$ cat src/rtl/uart_rx.sv
// UART receiver: two-flop synchroniser, mid-bit sampling, start/stop validation.
// Optional even-parity frame (8E1) when UART_RX_PARITY_EN is defined; default build is 8N1.
module uart_rx #(
    parameter int CLKS_PER_BIT = 16,
    parameter int DATA_WIDTH   = 8
) (
    input  logic                  clk,
    input  logic                  reset,
    input  logic                  serial_in,
    output logic [DATA_WIDTH-1:0] received_data,
    output logic                  data_is_valid,
    output logic                  rx_error,
    output logic                  o_busy
);
    localparam int HALF  = CLKS_PER_BIT / 2;
    localparam int CNT_W = $clog2(CLKS_PER_BIT);
    localparam int IDX_W = $clog2(DATA_WIDTH) + 1;
    localparam logic [CNT_W-1:0] CNT_HALF = CNT_W'(HALF - 1);
    localparam logic [CNT_W-1:0] CNT_LAST = CNT_W'(CLKS_PER_BIT - 1);
    localparam logic [IDX_W-1:0] IDX_LAST = IDX_W'(DATA_WIDTH - 1);

    typedef enum logic [2:0] {
        S_IDLE,
        S_START,
        S_DATA,
`ifdef UART_RX_PARITY_EN
        S_PARITY,
`endif
        S_STOP,
        S_BREAK
    } state_t;

    state_t                state_q, state_d;
    logic                  sync1, rx_s;
    logic [CNT_W-1:0]      cnt_q, cnt_d;
    logic [IDX_W-1:0]      idx_q, idx_d;
    logic [DATA_WIDTH-1:0] shift_q, shift_d;
    logic [DATA_WIDTH-1:0] data_d;
    logic                  valid_d, error_d;
    logic                  parity_ok;

`ifdef UART_RX_PARITY_EN
    logic perr_q, perr_d;
    assign parity_ok = !perr_q;
`else
    assign parity_ok = 1'b1;
`endif

    // Output protocol: data_is_valid and rx_error are single-cycle strobes with no
    // backpressure; received_data changes only on the data_is_valid edge and then holds.
    assign o_busy = (state_q != S_IDLE);

    always_ff @(posedge clk) begin
        if (reset) begin
            sync1         <= 1'b1;
            rx_s          <= 1'b1;
            state_q       <= S_IDLE;
            cnt_q         <= '0;
            idx_q         <= '0;
            shift_q       <= '0;
            received_data <= '0;
            data_is_valid <= 1'b0;
            rx_error      <= 1'b0;
`ifdef UART_RX_PARITY_EN
            perr_q        <= 1'b0;
`endif
        end else begin
            sync1         <= serial_in;
            rx_s          <= sync1;
            state_q       <= state_d;
            cnt_q         <= cnt_d;
            idx_q         <= idx_d;
            shift_q       <= shift_d;
            received_data <= data_d;
            data_is_valid <= valid_d;
            rx_error      <= error_d;
`ifdef UART_RX_PARITY_EN
            perr_q        <= perr_d;
`endif
        end
    end

    always_comb begin
        state_d = state_q;
        cnt_d   = cnt_q;
        idx_d   = idx_q;
        shift_d = shift_q;
        data_d  = received_data;
        valid_d = 1'b0;
        error_d = 1'b0;
`ifdef UART_RX_PARITY_EN
        perr_d  = perr_q;
`endif
        unique case (state_q)
            S_IDLE: begin
                if (!rx_s) begin
                    state_d = S_START;
                    cnt_d   = '0;
                end
            end
            S_START: begin
                // A start bit that is high again at mid-bit was only a glitch.
                if (cnt_q == CNT_HALF) begin
                    if (!rx_s) begin
                        state_d = S_DATA;
                        cnt_d   = '0;
                        idx_d   = '0;
                    end else begin
                        state_d = S_IDLE;
                    end
                end else begin
                    cnt_d = cnt_q + 1'b1;
                end
            end
            S_DATA: begin
                if (cnt_q == CNT_LAST) begin
                    shift_d = {rx_s, shift_q[DATA_WIDTH-1:1]};
                    idx_d   = idx_q + 1'b1;
                    cnt_d   = '0;
                    if (idx_q == IDX_LAST) begin
`ifdef UART_RX_PARITY_EN
                        state_d = S_PARITY;
`else
                        state_d = S_STOP;
`endif
                    end
                end else begin
                    cnt_d = cnt_q + 1'b1;
                end
            end
`ifdef UART_RX_PARITY_EN
            S_PARITY: begin
                if (cnt_q == CNT_LAST) begin
                    perr_d  = rx_s ^ (^shift_q);
                    cnt_d   = '0;
                    state_d = S_STOP;
                end else begin
                    cnt_d = cnt_q + 1'b1;
                end
            end
`endif
            S_STOP: begin
                if (cnt_q == CNT_LAST) begin
                    cnt_d = '0;
                    if (rx_s) begin
                        state_d = S_IDLE;
                        if (parity_ok) begin
                            data_d  = shift_q;
                            valid_d = 1'b1;
                        end else begin
                            error_d = 1'b1;
                        end
                    end else begin
                        // Low stop bit: framing error or break; wait for the line to recover.
                        error_d = 1'b1;
                        state_d = S_BREAK;
                    end
                end else begin
                    cnt_d = cnt_q + 1'b1;
                end
            end
            S_BREAK: begin
                if (rx_s) state_d = S_IDLE;
            end
            default: state_d = S_IDLE;
        endcase
    end

endmodule

$ cat config.mk
export PLATFORM = asap7
export DESIGN_NAME = uart_rx
export DESIGN_NICKNAME = d
export VERILOG_FILES = /design/src/rtl/uart_rx.sv
export SDC_FILE = /design/constraint.sdc
export NUM_CORES = 1
export LEC_CHECK = 0
export BUFFER_PORTS_ARGS = -buffer_cell BUFx2_ASAP7_75t_R
export CORE_UTILIZATION = 45
export CORNER = BC
export CTS_BUF_LIST = BUFx16f_ASAP7_75t_R
export CTS_CLUSTER_DIAMETER = 30
export DETAILED_ROUTE_END_ITERATION = 8
export GPL_TIMING_DRIVEN = 0
export HOLD_SLACK_MARGIN = 2.0
export SLEW_MARGIN = 20
export SYNTH_ARGS = -nofsm -noshare
export SYNTH_HDL_FRONTEND = slang
export SYNTH_SLANG_ARGS = --single-unit
$ cat constraint.sdc
# times in ps, capacitances in fF
create_clock -name clk -period 300 [get_ports clk]
set_clock_uncertainty 15 [all_clocks]
set_input_delay 60 -clock clk [delete_from_list [all_inputs] [get_ports clk]]
set_output_delay 60 -clock clk [all_outputs]
set_load 2 [all_outputs]
$ cat asap7_excerpts/config.mk
# Some lines of asap7/config.mk
# The design's config.mk overrides what is set with ?=.
export DONT_USE_CELLS          = *x1p*_ASAP7* *xp*_ASAP7*
export DONT_USE_CELLS          += SDF* ICG*
export IO_PLACER_H             ?= M4
export IO_PLACER_V             ?= M5
export PLACE_DENSITY ?= 0.60
export MIN_ROUTING_LAYER       ?= M2
export MIN_CLK_ROUTING_LAYER   ?= M4
export MAX_ROUTING_LAYER       ?= M7
$ cat asap7_excerpts/tech.lef
# Some lines of asap7/lef/asap7_tech_1x_201209.lef
LAYER M2
  TYPE ROUTING ;
  DIRECTION HORIZONTAL ;
  WIDTH 0.018 ;
  PITCH 0.045 0.036 ;
END M2
LAYER M3
  TYPE ROUTING ;
  DIRECTION VERTICAL ;
  PITCH 0.036 ;
  WIDTH 0.018 ;
END M3
LAYER M4
  TYPE ROUTING ;
  DIRECTION HORIZONTAL ;
  PITCH 0.048 ;
  WIDTH 0.024 ;
END M4
LAYER M5
  TYPE ROUTING ;
  DIRECTION VERTICAL ;
  PITCH 0.048 ;
  WIDTH 0.024 ;
END M5
LAYER M6
  TYPE ROUTING ;
  DIRECTION HORIZONTAL ;
  PITCH 0.064 ;
  WIDTH 0.032 ;
END M6
LAYER M7
  TYPE ROUTING ;
  DIRECTION VERTICAL ;
  PITCH 0.064 ;
  WIDTH 0.032 ;
  TYPE ROUTING ;
  DIRECTION VERTICAL ;
END M7
# Some lines of asap7/lef/asap7sc7p5t_28_R_1x_220121a.lef
SITE asap7sc7p5t
  CLASS CORE ;
  SIZE 0.054 BY 0.270 ;
END asap7sc7p5t
$ cat asap7_excerpts/setRC.tcl
# Some lines of asap7/setRC.tcl
# Resistance in kohm and capacitance in fF, per um of wire. Final timing uses extracted values instead.
set_layer_rc -layer M2 -resistance 4.62311E-02 -capacitance 1.84542E-01
set_layer_rc -layer M3 -resistance 3.63251E-02 -capacitance 1.53955E-01
set_layer_rc -layer M4 -resistance 2.03083E-02 -capacitance 1.89434E-01
set_layer_rc -layer M5 -resistance 1.93005E-02 -capacitance 1.71593E-01
set_layer_rc -layer M6 -resistance 1.18619E-02 -capacitance 1.76146E-01
set_layer_rc -layer M7 -resistance 1.25311E-02 -capacitance 1.47030E-01
set_wire_rc -signal -resistance 3.23151E-02 -capacitance 1.73323E-01
set_wire_rc -clock -resistance 5.13971E-02 -capacitance 1.44549E-01
$ cat asap7_excerpts/cells.lib
/* Parts of the Liberty data used for synthesis and timing (excerpt, values as in the source).
   Cells: for some kinds of gate, the type with the most total area after synthesis of run 1. It
   also covers part of the worst setup path after layout of run 1. Some of that path's arcs have
   their delay table, with only the index points near the path's slews and loads. Further tables are
   examples, with their first few index points only. Units and nominal conditions, the same in each
   file, are given once. Other cells, attributes and tables are omitted. */
/* asap7/lib/NLDM/asap7sc7p5t_INVBUF_RVT_FF_nldm_220122.lib.gz */
library (asap7sc7p5t_INVBUF_RVT_FF_nldm_211120) {
  delay_model : table_lookup;
  capacitive_load_unit (1,ff);
  leakage_power_unit : "1pW";
  time_unit : "1ps";
  voltage_unit : "1V";
  input_threshold_pct_fall : 50;
  input_threshold_pct_rise : 50;
  nom_temperature : 0;
  nom_voltage : 0.77;
  output_threshold_pct_fall : 50;
  output_threshold_pct_rise : 50;
  slew_lower_threshold_pct_fall : 10;
  slew_lower_threshold_pct_rise : 10;
  slew_upper_threshold_pct_fall : 90;
  slew_upper_threshold_pct_rise : 90;
  operating_conditions (PVT_0P77V_0C) {
    process : 1;
    temperature : 0;
    voltage : 0.77;
  }
  lu_table_template (delay_template_7x7_x1) {
    variable_1 : input_net_transition;
    variable_2 : total_output_net_capacitance;
  }
  cell (BUFx2_ASAP7_75t_R) {
    area : 0.0729;
    pin (Y) {
      direction : output;
      function : "A";
      timing () {
        related_pin : "A";
        timing_sense : positive_unate;
        timing_type : combinational;
        cell_rise (delay_template_7x7_x1) {
          index_1 ("5, 10");
          index_2 ("1.44, 2.88");
          values ( \
            "12.833, 15.1458", \
            "14.375, 16.6819" \
          );
        }
        cell_fall (delay_template_7x7_x1) {
          index_1 ("10, 20");
          index_2 ("5.76, 11.52, 23.04");
          values ( \
            "21.0313, 27.9712, 41.4448", \
            "24.1683, 31.066, 44.5322" \
          );
        }
      }
    }
    pin (A) {
      direction : input;
      capacitance : 0.577042;
    }
  }
  cell (INVx1_ASAP7_75t_R) {
    area : 0.04374;
    leakage_power () {
      value : 32.6162;
    }
    pin (Y) {
      direction : output;
      function : "!A";
    }
    pin (A) {
      direction : input;
      capacitance : 0.683716;
    }
  }
}
/* asap7/lib/NLDM/asap7sc7p5t_OA_RVT_FF_nldm_211120.lib.gz */
library (asap7sc7p5t_OA_RVT_FF_nldm_211120) {
  power_lut_template (power_template_7x7_x1) {
    variable_1 : input_transition_time;
    variable_2 : total_output_net_capacitance;
  }
  cell (OA211x2_ASAP7_75t_R) {
    area : 0.11664;
    leakage_power () {
      value : 109.87;
    }
    pin (Y) {
      direction : output;
      function : "(A1 * B * C) + (A2 * B * C)";
      internal_power () {
        related_pin : "C";
        when : "(!A1 * A2 * B)";
        rise_power (power_template_7x7_x1) {
          index_1 ("5, 10, 20");
          index_2 ("1.44, 2.88, 5.76");
          values ( \
            "0.241871, 0.248194, 0.257926", \
            "0.239628, 0.245737, 0.255553", \
            "0.236844, 0.242005, 0.245015" \
          );
        }
      }
    }
    pin (A1) {
      direction : input;
      capacitance : 0.541166;
    }
    pin (A2) {
      direction : input;
      capacitance : 0.570419;
    }
    pin (B) {
      direction : input;
      capacitance : 0.437017;
    }
    pin (C) {
      direction : input;
      capacitance : 0.447261;
    }
  }
}
/* asap7/lib/NLDM/asap7sc7p5t_SIMPLE_RVT_FF_nldm_211120.lib.gz */
library (asap7sc7p5t_SIMPLE_RVT_FF_nldm_250407) {
  lu_table_template (delay_template_7x7) {
    variable_1 : input_net_transition;
    variable_2 : total_output_net_capacitance;
  }
  cell (AND3x1_ASAP7_75t_R) {
    area : 0.08748;
    cell_leakage_power : 64.4823;
    leakage_power () {
      value : 64.4823;
    }
    pin (Y) {
      direction : output;
      function : "(A * B * C)";
    }
    pin (A) {
      direction : input;
      capacitance : 0.653322;
    }
    pin (B) {
      direction : input;
      capacitance : 0.612447;
    }
    pin (C) {
      direction : input;
      capacitance : 0.645417;
    }
  }
  cell (NAND2x1_ASAP7_75t_R) {
    area : 0.08748;
    cell_leakage_power : 73.0228;
    leakage_power () {
      value : 73.0228;
    }
    pin (Y) {
      direction : output;
      function : "(!A) + (!B)";
      timing () {
        related_pin : "A";
        timing_sense : negative_unate;
        timing_type : combinational;
        cell_rise (delay_template_7x7) {
          index_1 ("10, 20, 40");
          index_2 ("5.76, 11.52, 23.04");
          values ( \
            "23.0008, 38.2052, 68.507", \
            "26.4519, 41.6977, 72.0438", \
            "33.49, 48.736, 79.0879" \
          );
        }
      }
    }
    pin (A) {
      direction : input;
      capacitance : 1.07898;
    }
    pin (B) {
      direction : input;
      capacitance : 1.08055;
    }
  }
  cell (OR2x2_ASAP7_75t_R) {
    area : 0.08748;
    pin (Y) {
      direction : output;
      function : "(A) + (B)";
      timing () {
        related_pin : "B";
        timing_sense : positive_unate;
        timing_type : combinational;
        cell_rise (delay_template_7x7) {
          index_1 ("40, 80");
          index_2 ("1.44, 2.88");
          values ( \
            "21.6832, 24.0893", \
            "26.7702, 29.2902" \
          );
        }
      }
    }
    pin (A) {
      direction : input;
      capacitance : 0.574119;
    }
    pin (B) {
      direction : input;
      capacitance : 0.572042;
    }
  }
}
/* asap7/lib/NLDM/asap7sc7p5t_SEQ_RVT_FF_nldm_220123.lib */
library (asap7sc7p5t_SEQ_RVT_FF_nldm_220123) {
  lu_table_template (delay_template_7x7) {
    variable_1 : input_net_transition;
    variable_2 : total_output_net_capacitance;
  }
  power_lut_template (passive_power_template_7x1) {
    variable_1 : input_transition_time;
  }
  cell (DFFHQNx1_ASAP7_75t_R) {
    area : 0.2916;
    leakage_power () {
      value : 150.698;
    }
    pin (QN) {
      direction : output;
      function : "IQN";
      timing () {
        related_pin : "CLK";
        timing_sense : non_unate;
        timing_type : rising_edge;
        cell_fall (delay_template_7x7) {
          index_1 ("5, 10, 20");
          index_2 ("0.72, 1.44");
          values ( \
            "32.221, 35.789", \
            "33.746, 37.3171", \
            "36.461, 40.0331" \
          );
        }
      }
    }
    pin (CLK) {
      direction : input;
      capacitance : 0.52201;
      internal_power () {
        when : "(!D * !QN)";
        fall_power (passive_power_template_7x1) {
          index_1 ("5, 10");
          values ( \
            "0.729938, 0.724046" \
          );
        }
      }
    }
    pin (D) {
      direction : input;
      capacitance : 0.62135;
    }
    ff (IQN,IQNN) {
      clocked_on : "CLK";
      next_state : "!D";
    }
  }
}
---- Word-level counts from Yosys, hierarchy flattened ----
Index checks and enable logic that the tools add are counted.
word-level totals
  word-level logic and storage cells ...... 56
  output and inout port bits .............. 11
  flip-flop bits (word level) ............. 31
  input bits .............................. 3
cells by class
  bitwise operators ....................... 2
  eq/ne operators ......................... 14
  $add $sub $neg .......................... 2
  multiplexer cells ....................... 19
  reduce and logical (&&, ||, !) cells .... 10
operator list
  kind                 number
  $mux 4               6
  $mux 3               7
  $pmux 3 s5           1
  $ne 2x2->1 const B   7
  $pmux 4 s3           1
  $add 4x1->4 const B  2
  $eq 4x3->1 const B   2
  $pmux 4 s2           1
  $eq 3x2->1 const B   2
  $reduce_and 6->1     1
  $reduce_bool 3->1    2
  $eq 4x4->1 const B   1
  $reduce_and 4->1     1
  $eq 3x1->1 const B   1
  $eq 3x3->1 const B   1
  $logic_not 3->1      1
  $reduce_and 3->1     1
  $reduce_or 3->1      1
  $mux 1               2
  $mux 2               1
  $not 1->1            2
  $reduce_and 2->1     1
  $reduce_bool 2->1    1
  $reduce_or 2->1      1

---- Logic depth before layout (Yosys ltp) ----
Gate-level depths: netlist of run 1.
  depth in word-level cells ............... 4
  depth in mapped cells ................... 8
  depth with buffers taken out ............ 5

---- Worst setup path after synthesis of run 1 ----
No wires, ideal clock.
  kind .................................... flip-flop to flip-flop
  start point ............................. reg cnt_q[3]
  end point ............................... reg received_data[1]
  period minus slack after synthesis ...... 206.2 ps
  path buffers ............................ 2
  arrival time ............................ 176.0 ps
  path slack .............................. 93.8 ps
  stages on the path, launching flop included .. 8
  cells stage by stage .................... DFFHQNx1 > INVx1 > NAND2x2 > OR5x1 > BUFx6f > BUFx12f > NAND2x1 > OA211x2
on the way
  cells in the longest elaborated chain, start to end .. 2
RTL lines
  what                        line  RTL
  from (decl)                 35    logic [CNT_W-1:0] cnt_q, cnt_d;
  from (signal assigned)      71    cnt_q <= cnt_d;
  $eq 4x4->1                  143   if (cnt_q == CNT_LAST) begin
  $reduce_and 3->1 (no line)  n/a
  to (signal assigned)        74    received_data <= data_d;
  to (decl)                   10    output logic [DATA_WIDTH-1:0] received_data,
Every way passes these cells.
A chain may end at the register's enable or synchronous reset.

---- Worst setup path after layout of run 1 ----
  start point ............................. reg state_q[0]
  end point ............................... out o_busy
on the way
  cells in the longest elaborated chain, start to end .. 1
RTL lines
  what                    line  RTL
  from (decl)             33    state_t state_q, state_d;
  from (signal assigned)  70    state_q <= state_d;
  $reduce_bool 3->1       51    assign o_busy = (state_q != S_IDLE);
  to (decl)               13    output logic o_busy
Every way passes these cells.

---- The excerpt's cells in the synthesized netlist of run 1 ----
instances and area
  cell type                      number  total area (um2)
  DFFHQNx1                       31      9.040
  OA211x2                        20      2.333
  NAND2x1                        23      2.012
  INVx1                          29      1.268
  AND3x1                         7       0.612
  BUFx2                          6       0.437
  OR2x2                          5       0.437
  types not in the excerpt (27)  54      6.430
  total                          175     22.570

---- Slew, load and delay along the final worst setup path of run 1 ----
Extracted parasitics: loads include the wires, and delays are computed at the effective capacitance, not at the whole load.
launch
  kind .................................... flip-flop to output port
  clock arrival at the launching flip-flop .. 30.6 ps
arc by arc
  cell type  timing arc  edges         wire delay to the input (ps)  slew at the input (ps)  load (fF)  cell delay (ps)  arrival at the output (ps)
  DFFHQNx1   CLK to QN   rise to fall  0.0                           7.8                     0.62       32.6             63.2
  BUFx2      A to Y      fall to fall  0.0                           12.0                    7.70       23.5             86.8
  NAND2x1    A to Y      fall to rise  1.0                           23.7                    6.12       28.4             116.1
  OR2x2      B to Y      rise to rise  0.2                           43.9                    1.82       22.8             139.1
  BUFx2      A to Y      rise to rise  0.1                           9.9                     2.12       15.4             154.6
at the end point
  arrival time ............................ 154.8 ps
  required time ........................... 225.0 ps
  path slack .............................. 70.2 ps

==> results.cfg, run 1 <==
[setup_path]
critPathArrivalTime_ps = 155
crit_slowest_cell = DFFHQNx1
required_ps = 225
crit_family = simple AND/OR/NAND/NOR gates
slowest_delay_ps = 33
crit_buf_inv = 2
worstSetupPathType = reg -> out
crit_top_cell = BUFx2
worstSetupEndpointType = output pin
crit_fanout = 8
worstSetupStartpointType = flip-flop
worstPathCellList = BUFx2 -> NAND2x1 -> OR2x2 -> BUFx2

[cells_and_area]
stdcell_area_um2 = 26.7
area_growth_syn_to_layout_pct = 18.3
antennaDiodeCount = 0
fillCellCount = 274
fin_util_pct = 56.3
instances_no_fill = 245
seq_area_um2 = 9.04
multi_input_area_um2 = 11.1
drive_above_1_share_pct = 37.4
fin_nets = 197

[sta]
rsz0062_at_grt = false
setup_violations = 0
period_minus_slack_ps = 230
fmax_ghz = 4.35
post-route-period-util_pct = 76.6
maxSlewViolCount = 0
max_slew_margin_pct = 85.4
final-hold-violation-count = 0
worst_slew_pin_slew_ps = 46.6
setup_tns_ps = 0

[placement]
gp_congestion = 0.495
dp.cells = 237
dpl_cell_area_um2 = 24.9
place_hpwl_um = 272
port_buffers = 12

[clocking]
clockBufferDepth = 2
cts_tree = done
clkLatencyLatePin_ps = 31
cts_resized = 0
cts_setup_buffers = 0
htreeDepth = 2
path_clk_slew_ps = 8
cts_hold_buf = 0
numClockSinks = 31
root_buffer = BUFx16f
numCtsBuffers = 5

[global_routing]
track_usage_pct = 6.36
grt_pass1_vias = 1410
grt_overflow = 0
grt_pass1_wl_um = 640
grt_start_max_net_pins = 11

[synthesis]
ys_types = 34
synth_area_leaders = DFFHQNx1 (40%), OA211x2 (10%), NAND2x1 (8.9%), INVx1 (5.6%), AND3x1 (2.7%)
yosysSeqAreaShare_pct = 40.1
synthXorXnorAreaFrac_pct = 2.13
syn_area_per_cell_um2 = 0.129
syn_inst = 175
synth_top_cell_by_area = DFFHQNx1
syn-num-nets = 178
synth_compound_area_share_pct = 21.9
synth_comb_area_leader = simple AND/OR/NAND/NOR gates
synthesis.area_um2 = 22.6
async_flop_share_pct = 0
synth_top_area_share_pct = 40.1
yosys.area_share.simple_pct = 25.0
synthAdderAreaFrac_pct = 0
ys_seq_elements = 31
yosysWarnings = 1
synth_flop_cell = DFFHQNx1

[die]
num_rows = 25
initial_core_util_pct = 47.6
die_height_um = 9.08
dieArea_um2 = 82.5
core_area_um2 = 47.4
ios = 14
die_width_um = 9.08

[power_and_ir_drop]
internal-power_uw = 323
power_switching_share_pct = 20.9
power.leakage_nw = 18.9
p_clk_share_pct = 55.8
combPwrFrac_pct = 5.2
p_sw_uw = 85.6
power_uw = 409
power.density_nw_per_um2 = 15300
p_seq_share_pct = 39.1
ir_worst_vdd_mv = 5.90

[route]
ant_nets = 0
drtIter0Drc = 37
vias = 1449
drtPass1Iterations = 3
wirelength_um = 377
viasPerCell = 5.91
drc_errors = 0
wl_per_cell_um = 1.54

[min_path]
hp-class = reg -> reg

[outcome]
outcome = completed

[job]
cap_violations = 0
## power by group through the flow
stage / Sequential, mW / Clock, mW / Combinational, mW
after floorplan: 0.163 / 0 / 0.0187
after global placement: 0.163 / 0 / 0.0212
after detailed placement: 0.163 / 0 / 0.0213
after CTS: 0.160 / 0.230 / 0.0213
after global routing: 0.159 / 0.236 / 0.0223
final: 0.160 / 0.228 / 0.0212
## cells in the final DEF (no fill, tap or decap)
master,synthesis,layout
AND2x2,1,1
AND3x1,7,7
AND4x1,2,2
AND5x1,1,1
AND5x2,1,1
AO21x1,7,7
AO21x2,2,2
AO221x1,1,1
AO22x1,1,1
AOI211x1,1,1
AOI21x1,3,3
BUFx12f,1,1
BUFx16f,0,5
BUFx2,6,18
BUFx3,1,1
BUFx4f,1,1
BUFx6f,2,2
DFFHQNx1,31,31
INVx1,29,29
INVx2,0,2
INVx3,0,1
NAND2x1,23,23
NAND2x2,1,1
NOR2x1,7,7
NOR3x2,1,1
OA211x2,20,20
OA21x2,6,6
OAI21x1,2,2
OAI22x1,1,1
OR2x2,5,5
OR2x4,1,1
OR3x1,2,2
OR3x2,1,1
OR4x1,2,2
OR5x1,2,2
XNOR2x2,2,2
XOR2x2,1,1
## worst reg2reg max path: stages (launching register included)
cell and delay (ps):
DFFHQNx1 49, INVx1 33, NAND2x2 11, OR5x1 37, BUFx6f 19, BUFx12f 18, NAND2x1 7, OA211x2 20
## layer usage
layer  vias to the layer above  share of wire (%)  global-route usage, %  routed length, um
M2                         769                 43                   14.4                162
M5                           0                2.7                   1.84                 10
M3                          49                 47                   12.0                179
M7                           -                  0                      0                  0
M6                           0                  0                      0                  0
M1                         621                  -                      -                  -
M4                          10                6.9                   2.79                 26
## final cells by class
cell class              count  share of cell area, %
repair buffers             12                   3.28
inverters                  29                   4.75
flip-flops and latches     31                   33.9
clock inverters             3                  0.710
clock buffers               5                   6.01
multi-input cells         104                   41.5
plain buffers              11                   4.48
well taps                  50                   5.46
## registers in the layout, summed over array words and instances, names as in the netlist
name	count
received_data	8
shift_q	8
cnt_q	4
idx_q	4
state_q	3
data_is_valid	1
rx_error	1
rx_s	1
sync1	1
## through the flow
stage / hold WS, ps / setup slack [ps]
floorplan: 15.4 / 93.8
global placement: 16.2 / 80.8
detailed placement: 16.5 / 80.4
CTS: 16.9 / 69.5
global route: 18.1 / 62.1
finish: 16.6 / 70.2
## cell families after synthesis
family / Yosys count
and+or+nand+nor: 57
AOI/OAI and AO/OA: 44
buffers and inverters: 40
DFF: 31
xor gates and xnor gates: 3
## cells in the mapped netlist (2+ instances only)
master	instances
OR5x1	2
AOI21x1	3
AND3x1	7
BUFx2	6
DFFHQNx1	31
INVx1	29
BUFx6f	2
NOR2x1	7
AO21x1	7
XNOR2x2	2
OA21x2	6
OR4x1	2
AO21x2	2
OA211x2	20
OR2x2	5
AND4x1	2
OAI21x1	2
OR3x1	2
NAND2x1	23
## final timing paths
path / from / to / slack, ps / cells past startpoint
worst max-delay path: state_q[0]$_SDFFE_PP0P_ / o_busy / 70 / 4
worst min-delay path: sync1$_SDFF_PP1_ / rx_s$_SDFF_PP1_ / 17 / 1
worst max register to register: cnt_q[3]$_SDFFE_PP0P_ / received_data[1]$_SDFFE_PP0P_ / 81 / 7
worst min register to register: sync1$_SDFF_PP1_ / rx_s$_SDFF_PP1_ / 17 / 1
Note: power is estimated with default switching activity, not from simulation.
==> run 2, diff against run 1 <==
- ABC_AREA: unset -> 1
- clock period: 300 -> 220 ps (I/O delays scaled with it)
==> results.cfg, run 2 <==
[outcome]
outcome = completed

[synthesis]
syn-num-nets = 185
syn_inst = 182
synthesis.area_um2 = 23.4
yosysSeqAreaShare_pct = 38.7
yosysWarnings = 1
synth_top_cell_by_area = DFFHQNx1
synth_flop_cell = DFFHQNx1
yosysMostFrequentCell = INVx1
synth_top_area_share_pct = 38.7
ys_types = 25
ys_seq_elements = 31
synth_common_cells = INVx1 (34), DFFHQNx1 (31), OA21x2 (22), AOI21x1 (17), NOR2x1 (14)
async_flop_share_pct = 0
syn_area_per_cell_um2 = 0.128
synth_area_leaders = DFFHQNx1 (39%), OA21x2 (9.6%), AOI21x1 (8.5%), OAI21x1 (6.5%), INVx1 (6.4%)

[route]
dr_wl_m4_um = 13
wl_per_cell_um = 1.30
drtPass1Iterations = 2
drt-m2-wl_um = 153
ant_nets = 0
drc_errors = 0
vias = 1401
dr_wl_m3_um = 156
wirelength_um = 331
viasPerCell = 5.52
drtIter0Drc = 3

[cells_and_area]
most-common-layout-cells = INVx1 (35), DFFHQNx1 (30), OA21x2 (22)
fin_nets = 204
area_growth_syn_to_layout_pct = 19.0
instances_no_fill = 254
layout_commonest_cell = INVx1
fin_util_pct = 55.2
reg_top3 = received_data: 8 flops, shift_q: 8 flops
drive_above_1_share_pct = 33.2
antennaDiodeCount = 0
stdcell_area_um2 = 27.8

[clocking]
clkLatencyLatePin_ps = 31
cts_resized = 1
path_clk_slew_ps = 8
root_buffer = BUFx16f
htreeDepth = 2
cts_setup_buffers = 0
numClockSinks = 31
clockBufferDepth = 2
cts_tree = done
numCtsBuffers = 5
cts_hold_buf = 0

[min_path]
hp-class = in -> reg

[setup_path]
slowest_delay_ps = 56
worstSetupStartpointType = flip-flop
worstSetupPathType = reg -> out
crit_slowest_cell = DFFHQNx2
crit_fanout = 6
critPathArrivalTime_ps = 153
required_ps = 161
worstSetupEndpointType = output pin
worstPathCellList = NAND2x2 -> NOR2x1 -> INVx1 -> BUFx2

[power_and_ir_drop]
ir_worst_vdd_mv = 7.87
power.density_nw_per_um2 = 23500
power.leakage_nw = 17.8

[global_routing]
grt_pass1_vias = 1399
grt_overflow = 0
grt-busiest-layer = M2
grt.m2_usage_pct = 11.9
m4_usage_pct = 1.76
m3_usage_pct = 10.0
track_usage_pct = 5.24
grt_pass1_wl_um = 580
grt_start_max_net_pins = 11

[die]
die_width_um = 9.21
initial_core_util_pct = 46.4
num_rows = 26
core_area_um2 = 50.4
die_height_um = 9.21
dieArea_um2 = 84.8
ios = 14

[placement]
dp.cells = 246
dpl_cell_area_um2 = 25.8
gp_congestion = 0.503
port_buffers = 12
post-place-ws_ps = 7.46
place_hpwl_um = 262

[sta]
worst_slew_pin_slew_ps = 51.4
rsz0062_at_grt = false
max_slew_margin_pct = 83.9
fmax_ghz = 4.72
setup_violations = 0
maxSlewViolCount = 0
setup_tns_ps = 0
worst_slack_ps = 8.22
final-hold-violation-count = 0
post-route-period-util_pct = 96.3
period_minus_slack_ps = 212

[job]
cap_violations = 0
==> run 2: cell types whose count changed after synthesis, moves of 7 or more <==
cell / delta
OAI21x1: +11
OA21x2: +16
NOR2x1: +7
AOI21x1: +14
OA211x2: -19
NAND2x1: -11
==> run 2: worst max-delay path, delay by kind of cell, from the launching register on <==
family	cells	cell delay (ps)
buf+inv	2	31
simple gates	2	34
flops	1	56
==> run 2: power breakdown <==
group	leakage, nW	internal, mW	switching, mW
logic	10.7	0.0305	0.0488
registers	5.10	0.222	0.00352
clock network	2.01	0.250	0.0991
==> run 2: cell type report <==
| type | instances | area, um^2 |
|---|---|---|
| buffer | 7 | 0.714 |
| clock buffer | 6 | 1.92 |
| clock inverter | 2 | 0.102 |
| fill | 283 | 22.6 |
| inverter | 36 | 1.62 |
| multi-input combinational | 108 | 12.0 |
| sequential | 31 | 9.05 |
| tap | 52 | 1.52 |
| timing repair buffer | 12 | 0.875 |
==> run 2: per-stage QoR <==
step | power [mW] | hold WS (ps)
floorplan | 0.302 | 15.4
global placement | 0.308 | 15.9
detailed placement | 0.309 | 16.0
CTS | 0.657 | 12.1
global route | 0.666 | 12.0
finish | 0.653 | 12.7
==> run 2: final timing paths <==
check	startpoint	to	slack [ps]	depth (start not counted)
worst max-delay path	state_q[2]$_SDFFE_PP0P_	o_busy	8	4
worst min-delay path	serial_in	sync1$_SDFF_PP1_	13	2
worst max register to register	state_q[2]$_SDFFE_PP0P_	received_data[1]$_SDFFE_PP0P_	15	6
worst min register to register	sync1$_SDFF_PP1_	rx_s$_SDFF_PP1_	16	1
==> run 2: cells by family (layout without fill, tap and decap cells) <==
| group | after synthesis | in the layout | share of synthesized area (%) |
|---|---|---|---|
| flops | 31 | 31 | 38.7 |
| buf+inv | 43 | 63 | 9.98 |
| compound gates | 59 | 59 | 27.7 |
| xor+xnor | 2 | 2 | 1.37 |
| simple gates | 47 | 47 | 22.3 |
==> run 2: routing by layer <==
metal  part of all wire [%]  vias to the layer above
M7                        0                        -
M6                        0                        0
M5                      2.4                        0
M4                      3.9                        9
M3                       47                       32
M2                       46                      751
M1                        -                      609
==> run 3, diff against run 2 <==
--- a/config.mk
+++ b/config.mk
@@ -8,4 +8,5 @@
 export ABC_AREA = 1
 export BUFFER_PORTS_ARGS = -buffer_cell BUFx2_ASAP7_75t_R
+export CORE_MARGIN = 0.75
 export CORE_UTILIZATION = 45
 export CORNER = BC
@@ -19,2 +20,3 @@
 export SYNTH_HDL_FRONTEND = slang
 export SYNTH_SLANG_ARGS = --single-unit
+export TNS_END_PERCENT = 20
==> constraint.sdc (replaced) <==
# times in ps, capacitances in fF
create_clock -name clk -period 220 [get_ports clk]
set_clock_uncertainty 15 [all_clocks]
set_input_delay 55 -clock clk [delete_from_list [all_inputs] [get_ports clk]]
set_output_delay 55 -clock clk [all_outputs]
set_load 2 [all_outputs]
==> results.cfg, run 3 (same netlist as run 2, synthesis figures left out) <==
[setup_path]
critPathArrivalTime_ps = 143
worstSetupEndpointType = output pin
crit_buf_inv = 3
slowest_delay_ps = 35
required_ps = 150
worstPathCellList = BUFx4f -> NAND2x2 -> NOR2x1 -> INVx1 -> BUFx2
crit_slowest_cell = DFFHQNx1
worstSetupStartpointType = flip-flop
crit_fanout = 6
worstSetupPathType = reg -> out
crit_family = buffers and inverters

[global_routing]
grt_pass1_wl_um = 609
track_usage_pct = 6.12
grt_pass1_vias = 1456
grt_overflow = 0
grt_start_max_net_pins = 11

[sta]
period_minus_slack_ps = 213
fmax_ghz = 4.68
max_slew_margin_pct = 84.3
worst_slack_ps = 6.52
whs_ps = 16.6
final-hold-violation-count = 0
post-route-period-util_pct = 97.0
worst_slew_pin_slew_ps = 50.1
setup_tns_ps = 0
setup_violations = 0
maxSlewViolCount = 0
rsz0062_at_grt = false

[cells_and_area]
area_growth_syn_to_layout_pct = 19.8
antennaDiodeCount = 0
reg_top3 = received_data: 8 flops, shift_q: 8 flops
layout_commonest_cell = INVx1
drive_above_1_share_pct = 34.3
fin_util_pct = 55.6
fin_nets = 206
most-common-layout-cells = INVx1 (34), DFFHQNx1 (30), OA21x2 (22)

[clocking]
clkLatencyLatePin_ps = 31
numCtsBuffers = 5
htreeDepth = 2
numClockSinks = 31
cts_tree = done
root_buffer = BUFx16f
cts_hold_buf = 0
path_clk_slew_ps = 8
clockBufferDepth = 2

[route]
drtIter0Drc = 17
vias = 1452
ant_nets = 0
viasPerCell = 5.67
drtPass1Iterations = 2
wl_per_cell_um = 1.34
drc_errors = 0
wirelength_um = 342

[die]
die_height_um = 8.71
core_area_um2 = 50.4
initial_core_util_pct = 46.4
ios = 14
die_width_um = 8.71
num_rows = 26
dieArea_um2 = 75.8

[placement]
place_hpwl_um = 265
gp_congestion = 0.530
post-place-ws_ps = 7.05
port_buffers = 12

[job]
cap_violations = 0

[power_and_ir_drop]
power.density_nw_per_um2 = 23400
power.leakage_nw = 18.1
ir_worst_vdd_mv = 7.38

[outcome]
outcome = completed

[min_path]
hp-class = reg -> reg
run 3: changes by cell type in the layout (fill, tap and decap cells not counted):
cell,delta
BUFx3,+2
INVx1,-1
INVx2,+1
run 3: timing repair:
action | 4_1_cts | 5_1_grt
gates resized for setup | 1 | 1
setup buffers | 2 | 0
gates cloned | 0 | 0
endpoints found under the setup margin | 1 | 1
run 3: final cells by class:
| class | count | area [um^2] |
|---|---|---|
| Fill cell | 273 | 22.4 |
| Tap cell | 52 | 1.52 |
| Clock inverter | 2 | 0.102 |
| Sequential cell | 31 | 9.05 |
| Clock buffer | 6 | 1.92 |
| Timing Repair Buffer | 14 | 1.05 |
| Inverter | 36 | 1.63 |
| Multi-Input combinational cell | 108 | 12.0 |
| Buffer | 7 | 0.714 |
run 3: final timing paths:
kind / startpoint / end / cells past startpoint / slack (ps)
min reg2reg: sync1$_SDFF_PP1_ / rx_s$_SDFF_PP1_ / 1 / 17
max reg2reg: state_q[2]$_SDFFE_PP0P_ / received_data[1]$_SDFFE_PP0P_ / 7 / 16
max: state_q[1]$_SDFFE_PP0P_ / o_busy / 5 / 7
min: sync1$_SDFF_PP1_ / rx_s$_SDFF_PP1_ / 1 / 17
run 3: metrics by stage:
stage	instance area, um^2	total power [mW]	std cells
floorplan	23.4	0.302	182
global placement	25.8	0.308	246
detailed placement	25.8	0.310	246
CTS	28.0	0.658	256
global route	28.0	0.669	256
finish	28.0	0.655	256
run 3: routing by layer:
layer,global-route usage (%),wire [um],vias to the layer above
M1,-,-,613
M2,14.5,160,799
M3,11.2,159,28
M4,1.89,13,12
M5,2.10,9,0
M6,0,0,0
M7,0,0,-
run 3: power by group:
group / internal, mW / switching, mW / total [mW]
clock network: 0.250 / 0.100 / 0.350
logic: 0.0307 / 0.0497 / 0.0804
registers: 0.221 / 0.00351 / 0.225
total: 0.502 / 0.153 / 0.655
